$ cat src/rtl/pipe_pkg.sv
// Shared definitions for the CPU pipeline stage registers.
// Holds the occupancy-state enum, the occupancy width, and the
// per-boundary payload structs that size each pipe_stage_reg instance.
package pipe_pkg;

  // Occupancy of a stage register: no entry, main slot only, main + skid.
  typedef enum logic [1:0] {
    EMPTY = 2'd0,
    ONE   = 2'd1,
    FULL  = 2'd2
  } stage_state_t;

  // Width of the occ output (counts 0..2).
  localparam int OCC_W = 2;

  // IF/ID boundary payload: fetched instruction and its address.
  typedef struct packed {
    logic [31:0] pc;
    logic [31:0] instr;
  } ifid_t;

  // ID/EX boundary payload: decoded operands and control.
  typedef struct packed {
    logic [31:0] pc;
    logic [31:0] rs1_val;
    logic [31:0] rs2_val;
    logic [31:0] imm;
    logic [4:0]  rd;
    logic [3:0]  alu_op;
    logic        alu_src_imm;
    logic        mem_we;
    logic        mem_re;
    logic        reg_we;
  } idex_t;

  // EX/MEM boundary payload: ALU result and memory request.
  typedef struct packed {
    logic [31:0] alu_result;
    logic [31:0] store_data;
    logic [4:0]  rd;
    logic        mem_we;
    logic        mem_re;
    logic        reg_we;
  } exmem_t;

  // MEM/WB boundary payload: value to write back.
  typedef struct packed {
    logic [31:0] wb_data;
    logic [4:0]  rd;
    logic        reg_we;
  } memwb_t;

  // Payload widths used as DATA_W for each boundary instance.
  localparam int IFID_W  = $bits(ifid_t);
  localparam int IDEX_W  = $bits(idex_t);
  localparam int EXMEM_W = $bits(exmem_t);
  localparam int MEMWB_W = $bits(memwb_t);

  // Number of entries held in a given occupancy state.
  function automatic logic [OCC_W-1:0] occ_of(input stage_state_t s);
    logic [OCC_W-1:0] n;
    n = '0;
    case (s)
      EMPTY:   n = 2'd0;
      ONE:     n = 2'd1;
      FULL:    n = 2'd2;
      default: n = 2'd0;
    endcase
    return n;
  endfunction

endpackage

$ cat src/rtl/pipe_slot.sv
// One storage slot of a pipeline stage register: a DATA_W payload
// register with a valid bit. clear wins over load, load wins over drop.
// clear returns the payload to RST_VAL; drop only invalidates, so the
// payload keeps showing the last value that left the slot.
module pipe_slot #(
  parameter int                DATA_W  = 32,
  parameter logic [DATA_W-1:0] RST_VAL = '0
) (
  input  logic              clk,
  input  logic              rst,
  input  logic              clear,
  input  logic              load,
  input  logic              drop,
  input  logic [DATA_W-1:0] load_data,
  output logic              valid,
  output logic [DATA_W-1:0] data
);

  logic              valid_reg;
  logic [DATA_W-1:0] data_reg;

  // Slot state: async reset, then squash, fill, or invalidate.
  always_ff @(posedge clk or posedge rst) begin
    if (rst) begin
      valid_reg <= 1'b0;
      data_reg  <= RST_VAL;
    end else if (clear) begin
      valid_reg <= 1'b0;
      data_reg  <= RST_VAL;
    end else if (load) begin
      valid_reg <= 1'b1;
      data_reg  <= load_data;
    end else if (drop) begin
      valid_reg <= 1'b0;
    end
  end

  assign valid = valid_reg;
  assign data  = data_reg;

endmodule

$ cat src/rtl/pipe_stage_reg.sv
// Valid/ready pipeline stage register carrying an opaque DATA_W payload.
// Main slot M drives the outputs. With PIPE_STAGE_SKID_EN defined a second
// skid slot S absorbs one extra payload so in_ready comes from a flop;
// without it only M exists and in_ready is combinational from out_ready.
// flush squashes both slots to RST_VAL and drops any same-cycle input.
module pipe_stage_reg
  import pipe_pkg::*;
#(
  parameter int                DATA_W  = 32,
  parameter logic [DATA_W-1:0] RST_VAL = '0
) (
  input  logic              CLK,
  input  logic              RST,
  input  logic              flush,
  input  logic              in_valid,
  output logic              in_ready,
  input  logic [DATA_W-1:0] in_data,
  output logic              out_valid,
  input  logic              out_ready,
  output logic [DATA_W-1:0] out_data,
  output logic [OCC_W-1:0]  occ
);

  logic              m_valid;
  logic [DATA_W-1:0] m_data;
  logic              m_load;
  logic              m_drop;
  logic [DATA_W-1:0] m_load_data;
  logic              s_valid;
  logic              in_xfer;
  logic              out_xfer;
  stage_state_t      state;

  assign in_xfer   = in_valid && in_ready;
  assign out_xfer  = m_valid && out_ready;
  assign out_valid = m_valid;
  assign out_data  = m_data;

  // Occupancy state follows directly from the slot valid bits.
  always_comb begin
    state = EMPTY;
    if (s_valid) begin
      state = FULL;
    end else if (m_valid) begin
      state = ONE;
    end
  end

  assign occ = occ_of(state);

  // Main slot: always present, drives the downstream interface.
  pipe_slot #(
    .DATA_W  (DATA_W),
    .RST_VAL (RST_VAL)
  ) u_slot_m (
    .clk       (CLK),
    .rst       (RST),
    .clear     (flush),
    .load      (m_load),
    .drop      (m_drop),
    .load_data (m_load_data),
    .valid     (m_valid),
    .data      (m_data)
  );

`ifdef PIPE_STAGE_SKID_EN

  logic              s_load;
  logic              s_drop;
  logic [DATA_W-1:0] s_data;

  // Ready depends only on the skid flop, never on out_ready.
  assign in_ready = !s_valid;

  // Skid slot: catches the payload that arrives while M is stalled.
  pipe_slot #(
    .DATA_W  (DATA_W),
    .RST_VAL (RST_VAL)
  ) u_slot_s (
    .clk       (CLK),
    .rst       (RST),
    .clear     (flush),
    .load      (s_load),
    .drop      (s_drop),
    .load_data (in_data),
    .valid     (s_valid),
    .data      (s_data)
  );

  // Next-slot control for the two-entry occupancy machine.
  always_comb begin
    m_load      = 1'b0;
    m_drop      = 1'b0;
    m_load_data = in_data;
    s_load      = 1'b0;
    s_drop      = 1'b0;
    if (!flush) begin
      case (state)
        EMPTY: begin
          if (in_xfer) begin
            m_load = 1'b1;
          end
        end
        ONE: begin
          if (in_xfer && out_xfer) begin
            m_load = 1'b1;
          end else if (in_xfer) begin
            s_load = 1'b1;
          end else if (out_xfer) begin
            m_drop = 1'b1;
          end
        end
        FULL: begin
          // in_ready is low here, so only the drain of M can happen.
          if (out_xfer) begin
            m_load      = 1'b1;
            m_load_data = s_data;
            s_drop      = 1'b1;
          end
        end
        default: begin
          m_load = 1'b0;
        end
      endcase
    end
  end

`else

  // Single-slot build: accept whenever M is free or being drained.
  assign s_valid  = 1'b0;
  assign in_ready = out_ready || !m_valid;

  // Next-slot control: a same-cycle in/out transfer simply replaces M.
  always_comb begin
    m_load_data = in_data;
    m_load      = !flush && in_xfer;
    m_drop      = !flush && out_xfer && !in_xfer;
  end

`endif

endmodule

$ cat config.mk
export PLATFORM = ihp-sg13g2
export DESIGN_NAME = pipe_stage_reg
export DESIGN_NICKNAME = d
export VERILOG_FILES = /design/src/rtl/pipe_pkg.sv /design/src/rtl/pipe_slot.sv /design/src/rtl/pipe_stage_reg.sv
export SDC_FILE = /design/constraint.sdc
export NUM_CORES = 1
export LEC_CHECK = 0
export ABC_AREA = 1
export BUFFER_PORTS_ARGS = -buffer_cell sg13g2_buf_4
export CAP_MARGIN = 20
export CORE_ASPECT_RATIO = 0.75
export CORE_UTILIZATION = 50
export CTS_BUF_LIST = sg13g2_buf_4
export DETAILED_ROUTE_END_ITERATION = 7
export PLACE_DENSITY = 0.84
export SKIP_LAST_GASP = 1
export SLEW_MARGIN = 30
export SYNTH_ARGS = -nofsm -noshare
export SYNTH_HDL_FRONTEND = slang
export SYNTH_SLANG_ARGS = --single-unit
export TNS_END_PERCENT = 5
$ cat constraint.sdc
create_clock -name CLK -period 1.3 [get_ports CLK]
set_input_delay 0.13 -clock CLK [delete_from_list [all_inputs] [get_ports CLK]]
set_output_delay 0.13 -clock CLK [all_outputs]
set_load 0.01 [all_outputs]
==> results.sh, run 1 <==
export IMPL_cts_buffers=9
export IMPL_crit_path_start_kind="flop"
export IMPL_area_growth_pct=45.1
export IMPL_p_switching_uw=395
export IMPL_power_density_nw_per_um2=563
export IMPL_nNetsFinal=289
export IMPL_cts_sinks=33
export IMPL_drtIter0Drc=72
export IMPL_slew_headroom=0.919
export IMPL_die_y_um=99.3
export IMPL_combPwrFrac=0.118
export IMPL_design_core_area_um2=5170
export IMPL_final_util=0.774
export IMPL_p_int_uw=1860
export IMPL_dp_hpwl_um=5390
export IMPL_yosysTopAreaCell="dfrbpq_1"
export IMPL_p_leak_uw=0.105
export IMPL_ys_types=12
export IMPL_die_area_um2=12000
export IMPL_nWellTaps=0
export IMPL_syn_mean_instance_area_um2=17.8
export IMPL_yosysSeqAreaShare=0.586
export IMPL_status="finished clean"
export IMPL_min_path_type="in2reg"
export IMPL_period_needed_ns=0.961
export IMPL_synth_area_leaders="dfrbpq_1 (59%), nand4_1 (13%), nand3_1 (11%)"
export IMPL_antenna_found_initial=0
export IMPL_grt_pass1_wl_um=10100
export IMPL_peakVddDrop_mv=9.70
export IMPL_cts_buffer_depth=2
export IMPL_setup_viol=0
export IMPL_clk_latency_ns=0.22
export IMPL_antenna_left=0
export IMPL_hold_viol=0
export IMPL_fp_row_count=16
export IMPL_clkTransAtPathRegs_ns=0.04
export IMPL_ctsHoldBuffers=0
export IMPL_remaining_drc_errors=0
export IMPL_max_freq_ghz=1.04
export IMPL_pwr_share_clk=0.231
export IMPL_initial_utilization=0.534
export IMPL_n_antenna_cell=0
export IMPL_cp_max_fo=8
export IMPL_vias=1460
export IMPL_cts_tree="done"
export IMPL_gr_usage_all_layers=0.0789
export IMPL_largest_reg_flops=32
export IMPL_ctsResizeCount=0
export IMPL_grt_max_degree=9
export IMPL_port_buffers=71
export IMPL_endpoint_kind="flop"
export IMPL_synth_nets=192
export IMPL_wire_per_inst_um=25.6
export IMPL_fin_setup_tns_ns=0
export IMPL_cts_root_buf="buf_4"
export IMPL_yosysWarnings=1
export IMPL_pin_count=73
export IMPL_overflow=0
export IMPL_drive_above_1_share=0.335
export IMPL_setup_worst_path_class="reg2reg"
export IMPL_worst_pin_slew_ns=0.202
export IMPL_maxCapViolations=0
export IMPL_rsz0062_at_grt="false"
export IMPL_switching_share=0.175
export IMPL_drv_fanout=0
export IMPL_wl_um=6570
export IMPL_final_period_utilization=0.739
export IMPL_fin_skew_ns=0.00382
export IMPL_vias_per_cell=5.68
export IMPL_fp_dieW_um=121
export IMPL_critPathArrivalTime_ns=1.06
export IMPL_htree_levels=3
export IMPL_final_max_slew_violation_count=0
export IMPL_syn_inst=155
export IMPL_synth_top_area_frac=0.586
export IMPL_p_seq_frac=0.651
export IMPL_dr_pass1_iters=4
export IMPL_cts_setup_buffers=0
export IMPL_syn_cell_area_um2=2760
export IMPL_grt_pass1_vias=1539
export IMPL_required_ns=1.40
export IMPL_gp_congestion=0.545
export IMPL_ys_ff_latch=33
==> layout by cell type (no fill, tap or decap) <==
master     n
nand3_1   32
nand2_1   32
buf_4     80
tielo      1
dfrbpq_1  33
nand2_2    2
buf_2      2
nand4_1   32
a21oi_1    1
buf_1     31
inv_4      2
inv_1      9
==> worst paths after layout <==
path | start | to | slack, ns | cells after the start
worst max register to register | u_slot_m.valid$_DFFE_PP0P_ | u_slot_m.data[16]$_DFFE_PP0P_ | 0.34 | 5
worst max-delay path | u_slot_m.valid$_DFFE_PP0P_ | u_slot_m.data[16]$_DFFE_PP0P_ | 0.34 | 5
worst min register to register | u_slot_m.data[0]$_DFFE_PP0P_ | u_slot_m.data[0]$_DFFE_PP0P_ | 0.30 | 2
max in group asynchronous | RST | u_slot_m.data[8]$_DFFE_PP0P_ | 0.66 | 4
min in group asynchronous | RST | u_slot_m.data[22]$_DFFE_PP0P_ | 0.16 | 2
worst min-delay path | flush | u_slot_m.valid$_DFFE_PP0P_ | 0.05 | 2
==> cells in the mapped netlist <==
| library cell | n |
|---|---|
| buf_2 | 2 |
| nand3_1 | 32 |
| inv_1 | 2 |
| buf_1 | 12 |
| a21oi_1 | 1 |
| dfrbpq_1 | 33 |
| nand2_2 | 2 |
| tielo | 1 |
| buf_8 | 4 |
| inv_4 | 2 |
| nand4_1 | 32 |
| nand2_1 | 32 |
==> kinds of logic after synthesis <==
logic type             count (synthesis)  share of synthesized area
other                                  1                    0.00263
buffers and inverters                 22                     0.0842
DFF                                   33                      0.586
AOI/OAI and AO/OA                      1                    0.00329
and+or+nand+nor                       98                      0.324
==> power groups by stage <==
stage	registers, uW	logic [uW]	clock network [uW]
2_1_floorplan	1490	97.2	0
3_3_place_gp	1480	261	0
3_5_place_dp	1480	267	0
4_1_cts	1470	268	532
5_1_grt	1470	288	579
6_report	1470	267	520
==> per-layer routing <==
metal   share of wire  vias up  track usage  wire [um]
Metal5              0        -            0          0
Metal4          0.010        0            0         67
Metal3           0.44       15        0.124       2920
Metal2           0.55      671        0.201       3580
Metal1              -      774            -          -
==> per-stage QoR <==
stage	total power, uW	hold slack [ns]	area [um^2]	cells	worst slack (ns)
after floorplan	1580	0.183	2760	155	0.390
after global placement	1740	0.273	3830	241	0.414
after detailed placement	1750	0.280	3830	241	0.350
after CTS	2270	0.0458	4000	257	0.351
after global routing	2340	0.0310	4000	257	0.245
final	2250	0.0548	4000	257	0.339
==> area by class of cell <==
cell class                      count  area [um^2]
Clock buffer                        9          131
Clock inverter                      7         38.1
Fill cell                         223         1170
Inverter                            4         32.7
Multi-Input combinational cell     99          902
Sequential cell                    33         1620
Tie cell                            1         7.26
Timing Repair Buffer              104         1270
==> critical path, stage by stage (launching register included) <==
cell and delay (ns):
dfrbpq_1 0.20, nand2_2 0.08, buf_1 0.16, buf_1 0.19, nand4_1 0.14, nand2_1 0.07
No activity file was read; power rests on OpenSTA's default activity.
==> run 2: changes to the inputs <==
ABC_AREA = 0   (was 1)
PLACE_DENSITY = 0.82   (was 0.84)
clock period = 1 ns   (was 1.3 ns; I/O delays follow)
==> run 2 against run 1 <==
Net effect: core utilization down 3.2 points; first-iteration DRC count decreased by 17%; sequential share of layout area is 2.6 points lower; routed wire length fell by 1.4%; maximum frequency rose by 8.3%; combinational power increased by 67%; clock skew grew 0.0029 ns; final area grew 6.9%; critical path type unchanged.
==> results.sh, run 2 <==
export IMPL_status="finished clean"
export IMPL_die_area_um2=12900
export IMPL_layout_commonest_cell="buf_4"
export IMPL_ys_types=13
export IMPL_drtIter0Drc=60
export IMPL_setup_viol=0
export IMPL_cts_tree="done"
export IMPL_setup_worst_path_class="reg2reg"
export IMPL_cts_sinks=33
export IMPL_fp_row_count=17
export IMPL_ctsHoldBuffers=0
export IMPL_ctsResizeCount=0
export IMPL_worst_pin_slew_ns=0.245
export IMPL_nNetsFinal=279
export IMPL_ys_ff_latch=33
export IMPL_yosysWarnings=1
export IMPL_fp_dieW_um=125
export IMPL_worstRegToRegCells=5
export IMPL_cts_buffer_depth=2
export IMPL_final_max_slew_violation_count=0
export IMPL_place_ws_ns=0.0983
export IMPL_grt_pass1_vias=1481
export IMPL_final_period_utilization=0.887
export IMPL_cts_buffers=9
export IMPL_dr_pass1_iters=4
export IMPL_ff2ff_setup_slack_ns=0.11
export IMPL_setup_ws_ns=0.113
export IMPL_yosysSeqAreaShare=0.528
export IMPL_synth_top_area_frac=0.528
export IMPL_grt_max_degree=9
export IMPL_synth_nets=185
export IMPL_power_density_nw_per_um2=710
export IMPL_timing_rr_start="u_slot_m.valid$_DFFE_PP0P_"
export IMPL_critPathArrivalTime_ns=0.99
export IMPL_antenna_left=0
export IMPL_gp_congestion=0.545
export IMPL_drv_fanout=0
export IMPL_largest_reg_flops=32
export IMPL_gr_usage_all_layers=0.0751
export IMPL_slew_headroom=0.902
export IMPL_cp_max_fo=8
export IMPL_vias=1296
export IMPL_wl_um=6480
export IMPL_min_path_type="in2reg"
export IMPL_yosysTopAreaCell="dfrbpq_1"
export IMPL_nWellTaps=0
export IMPL_dp_hpwl_um=5420
export IMPL_wire_per_inst_um=26.2
export IMPL_crit_path_start="u_slot_m.valid$_DFFE_PP0P_"
export IMPL_endpoint_kind="flop"
export IMPL_synth_most_common_cell="nor2b_1"
export IMPL_r2r_end="u_slot_m.data[22]$_DFFE_PP0P_"
export IMPL_rsz0062_at_grt="false"
export IMPL_most_common_layout_cells="buf_4 (82), nor2b_1 (64), dfrbpq_1 (33)"
export IMPL_initial_utilization=0.530
export IMPL_p_leak_uw=0.132
export IMPL_antenna_found_initial=0
export IMPL_synth_common_cells="nor2b_1 (64), dfrbpq_1 (33), mux2_1 (30)"
export IMPL_cts_root_buf="buf_4"
export IMPL_p_total_uw=3040
export IMPL_ys_flop_type="dfrbpq_1"
export IMPL_port_buffers=71
export IMPL_hold_path_depth=3
export IMPL_htree_levels=3
export IMPL_synth_area_leaders="dfrbpq_1 (53%), nor2b_1 (19%), mux2_1 (18%)"
export IMPL_vias_per_cell=5.25
export IMPL_cts_setup_buffers=0
export IMPL_crit_end="u_slot_m.data[22]$_DFFE_PP0P_"
export IMPL_clkTransAtPathRegs_ns=0.04
export IMPL_required_ns=1.10
export IMPL_max_freq_ghz=1.13
export IMPL_n_antenna_cell=0
export IMPL_period_needed_ns=0.887
export IMPL_maxCapViolations=0
export IMPL_die_y_um=103
export IMPL_overflow=0
export IMPL_design_core_area_um2=5770
export IMPL_grt_pass1_wl_um=10400
export IMPL_final_util=0.742
export IMPL_syn_cell_area_um2=3060
export IMPL_fin_setup_tns_ns=0
export IMPL_fin_skew_ns=0.00671
export IMPL_syn_mean_instance_area_um2=20.7
export IMPL_syn_inst=148
export IMPL_area_growth_pct=39.9
export IMPL_peakVddDrop_mv=5.24
export IMPL_crit_path_start_kind="flop"
export IMPL_drive_above_1_share=0.360
export IMPL_remaining_drc_errors=0
export IMPL_pin_count=73
export IMPL_clk_latency_ns=0.22
export IMPL_hold_viol=0
-- run 2: changes by cell type in the layout (fill, tap and decap cells not counted), moves of 2 or more --
| cell | delta |
|---|---|
| nor2b_1 | +64 |
| nand2_1 | -32 |
| nand3_1 | -32 |
| nand4_1 | -32 |
| mux2_1 | +30 |
| buf_1 | -12 |
| buf_8 | +3 |
| buf_4 | +2 |
| inv_4 | -2 |
| mux2_2 | +2 |
| nand2_2 | -2 |
-- run 2: final cells by class --
class                           count  area [um^2]
Clock buffer                        9          131
Timing Repair Buffer               96         1280
Multi-Input combinational cell     99         1200
Inverter                            2         10.9
Sequential cell                    33         1620
Fill cell                         248         1490
Tie cell                            1         7.26
Clock inverter                      7         38.1
-- run 2: report_power, final --
part	switching (uW)	internal, uW	total [uW]
combinational	149	297	447
clock	331	350	681
sequential	31.2	1880	1910
total	512	2530	3040
-- run 2: how the worst min path moves through the flow --
stage	startpoint	to	slack, ns
detailed placement	in_valid	u_slot_m.valid$_DFFE_PP0P_	0.28
global route	in_valid	u_slot_m.valid$_DFFE_PP0P_	0.05
CTS	in_valid	u_slot_m.valid$_DFFE_PP0P_	0.05
global placement	in_valid	u_slot_m.valid$_DFFE_PP0P_	0.28
floorplan	in_valid	u_slot_m.valid$_DFFE_PP0P_	0.20
finish	in_valid	u_slot_m.valid$_DFFE_PP0P_	0.06
-- run 2: logic make-up (layout without fill, tap and decap cells) --
logic type / count (synthesis) / after routing / synth area share
simple gates: 66 / 66 / 0.198
flops: 33 / 33 / 0.528
mux: 32 / 32 / 0.191
buf+inv: 15 / 114 / 0.0777
other cells: 1 / 1 / 0.00237
compound gates: 1 / 1 / 0.00297
-- run 2: worst max-delay path, stage by stage, from the launching register on --
cell      delay (ns)
dfrbpq_1        0.20
nand2b_2        0.05
and2_1          0.12
buf_4           0.14
buf_8           0.10
mux2_1          0.16
-- run 2: through the flow --
stage	instance area, um^2	hold WS, ns	instances
finish	4280	0.0592	247
global placement	4110	0.276	231
CTS	4280	0.0491	247
detailed placement	4110	0.284	231
floorplan	3060	0.203	148
global route	4280	0.0518	247
-- run 2: per-layer routing --
layer	vias to the layer above	global-route usage	wire, um
Metal2	587	0.201	3780
Metal4	4	0	34
Metal3	16	0.111	2640
Metal1	689	-	-
Metal5	-	0	22
==> run 3: changes to the inputs <==
PLACE_DENSITY = not set   (was 0.82)
PLACE_DENSITY_LB_ADDON = 0.25   (was not set)
==> run 3 against run 2 <==
Net effect: non-clock buffer count is 1 lower; first-iteration DRC count is 30% lower; routed wire length is 3.1% lower; sequential power hardly changed; global-route usage is 0.43 points lower; count of clock-buffer cells in the layout stayed put; worst setup slack worse by 0.0063 ns; via count is 2.6% lower; flip-flop and latch count stayed put; combinational power is 2% lower; highest routed layer is now Metal4.
==> results.sh, run 3 (same netlist as run 2, synthesis figures left out) <==
export IMPL_fin_setup_tns_ns=0
export IMPL_largest_reg_flops=32
export IMPL_peakVddDrop_mv=4.08
export IMPL_crit_path_top_delay_cell="dfrbpq_1"
export IMPL_remaining_drc_errors=0
export IMPL_endpoint_kind="flop"
export IMPL_dp_hpwl_um=5310
export IMPL_gp_congestion=0.532
export IMPL_final_cell_area_um2=4260
export IMPL_period_needed_ns=0.894
export IMPL_pin_count=73
export IMPL_clk_latency_ns=0.22
export IMPL_status="finished clean"
export IMPL_port_buffers=71
export IMPL_r2r_end="u_slot_m.data[14]$_DFFE_PP0P_"
export IMPL_cts_buffers=9
export IMPL_path_cells="nand2b_2, and2_2, buf_2, mux2_1"
export IMPL_post_dp_cell_area_um2=4090
export IMPL_grt_pass1_vias=1412
export IMPL_setup_worst_path_class="reg2reg"
export IMPL_area_growth_pct=39.3
export IMPL_p_leak_uw=0.134
export IMPL_fp_dieW_um=125
export IMPL_max_stage_delay_ns=0.20
export IMPL_vias_per_cell=5.13
export IMPL_maxCapViolations=0
export IMPL_wl_metal2_um=3810
export IMPL_gr_usage_all_layers=0.0708
export IMPL_design_core_area_um2=5770
export IMPL_drive_above_1_share=0.374
export IMPL_vias=1262
export IMPL_max_freq_ghz=1.12
export IMPL_dr_pass1_iters=4
export IMPL_slew_headroom=0.908
export IMPL_ff2ff_setup_slack_ns=0.11
export IMPL_worst_pin_slew_ns=0.230
export IMPL_htree_levels=3
export IMPL_hold_viol=0
export IMPL_n_antenna_cell=0
export IMPL_stdcell_count=246
export IMPL_nWellTaps=0
export IMPL_initial_utilization=0.530
export IMPL_crit_path_start_kind="flop"
export IMPL_drtIter0Drc=42
export IMPL_final_max_slew_violation_count=0
export IMPL_min_path_type="in2reg"
export IMPL_die_y_um=103
export IMPL_layout_commonest_cell="buf_4"
export IMPL_most_common_layout_cells="buf_4 (82), nor2b_1 (64), dfrbpq_1 (33)"
export IMPL_wl_um=6280
export IMPL_clkTransAtPathRegs_ns=0.04
export IMPL_worstRegToRegCells=4
export IMPL_die_area_um2=12900
export IMPL_power_density_nw_per_um2=707
export IMPL_cp_max_fo=8
export IMPL_placedCellCount=230
export IMPL_antenna_found_initial=0
export IMPL_final_period_utilization=0.894
export IMPL_cts_root_buf="buf_4"
export IMPL_grt_max_degree=9
export IMPL_fp_row_count=17
export IMPL_grt_pass1_wl_um=9690
export IMPL_rsz0062_at_grt="false"
export IMPL_wl_metal4_um=71
export IMPL_required_ns=1.10
export IMPL_fin_skew_ns=0.00238
export IMPL_dr_wl_metal3_um=2410
export IMPL_nNetsFinal=278
export IMPL_wire_per_inst_um=25.5
export IMPL_antenna_left=0
export IMPL_drv_fanout=0
export IMPL_overflow=0
export IMPL_setup_viol=0
export IMPL_timing_rr_start="u_slot_m.valid$_DFFE_PP0P_"
export IMPL_final_util=0.739
export IMPL_cts_tree="done"
export IMPL_cts_sinks=33
export IMPL_cts_buffer_depth=2
export IMPL_num_fill_cells=250
export IMPL_crit_path_start="u_slot_m.valid$_DFFE_PP0P_"
export IMPL_critPathArrivalTime_ns=0.99
export IMPL_cts_setup_buffers=0
export IMPL_crit_end="u_slot_m.data[14]$_DFFE_PP0P_"
run 3: cell count changes in the layout (fill, tap and decap cells not counted), sizes merged:
cell  before  now
buf      105  104
run 3: layer usage:
metal,share of wire,track usage,vias up
Metal4,0.011,0,0
Metal1,-,-,692
Metal2,0.61,0.199,562
Metal3,0.38,0.0975,8
Metal5,0,0,-
run 3: area by class of cell:
cell class              count  area, um^2  share of cell area
clock inverters             7        38.1             0.00894
multi-input cells          99        1200               0.281
clock buffers               9         131              0.0307
tie cells                   1        7.26             0.00170
inverters                   2        10.9             0.00255
repair buffers             95        1260               0.295
flip-flops and latches     33        1620               0.379
run 3: worst min path at each step:
stage | slack (ns) | cells after the start | startpoint | end
finish | 0.08 | 3 | in_valid | u_slot_m.valid$_DFFE_PP0P_
global route | 0.06 | 3 | in_valid | u_slot_m.valid$_DFFE_PP0P_
CTS | 0.07 | 3 | in_valid | u_slot_m.valid$_DFFE_PP0P_
detailed placement | 0.30 | 3 | in_valid | u_slot_m.valid$_DFFE_PP0P_
global placement | 0.27 | 3 | in_valid | u_slot_m.valid$_DFFE_PP0P_
floorplan | 0.20 | 2 | in_valid | u_slot_m.valid$_DFFE_PP0P_
run 3: what timing repair did:
item | 4_1_cts | 5_1_grt
endpoints found under the hold margin | 0 | 0
endpoints found under the setup margin | 0 | 18
hold buffers | 0 | 0
gates resized for setup | 0 | 1
run 3: metrics by stage:
| step | hold WS, ns | setup slack (ns) | power [uW] |
|---|---|---|---|
| final | 0.0796 | 0.106 | 3010 |
| after global routing | 0.0639 | 0.0475 | 3120 |
| after CTS | 0.0717 | 0.0323 | 3040 |
| after detailed placement | 0.299 | 0.0220 | 2370 |
| after global placement | 0.272 | 0.0502 | 2360 |
| after floorplan | 0.203 | 0.120 | 2170 |
run 3: worst max-delay path, delay by kind of cell, from the launching register on:
| family | cells | cell delay, ns |
|---|---|---|
| AND/OR/NAND/NOR | 2 | 0.22 |
| buffers and inverters | 1 | 0.17 |
| flip-flops | 1 | 0.20 |
| multiplexers | 1 | 0.18 |
run 3: power by group:
part	internal (uW)	total, uW	switching [uW]
Combinational	293	439	146
Sequential	1880	1910	29.9
Clock	350	664	314
Total	2520	3010	489
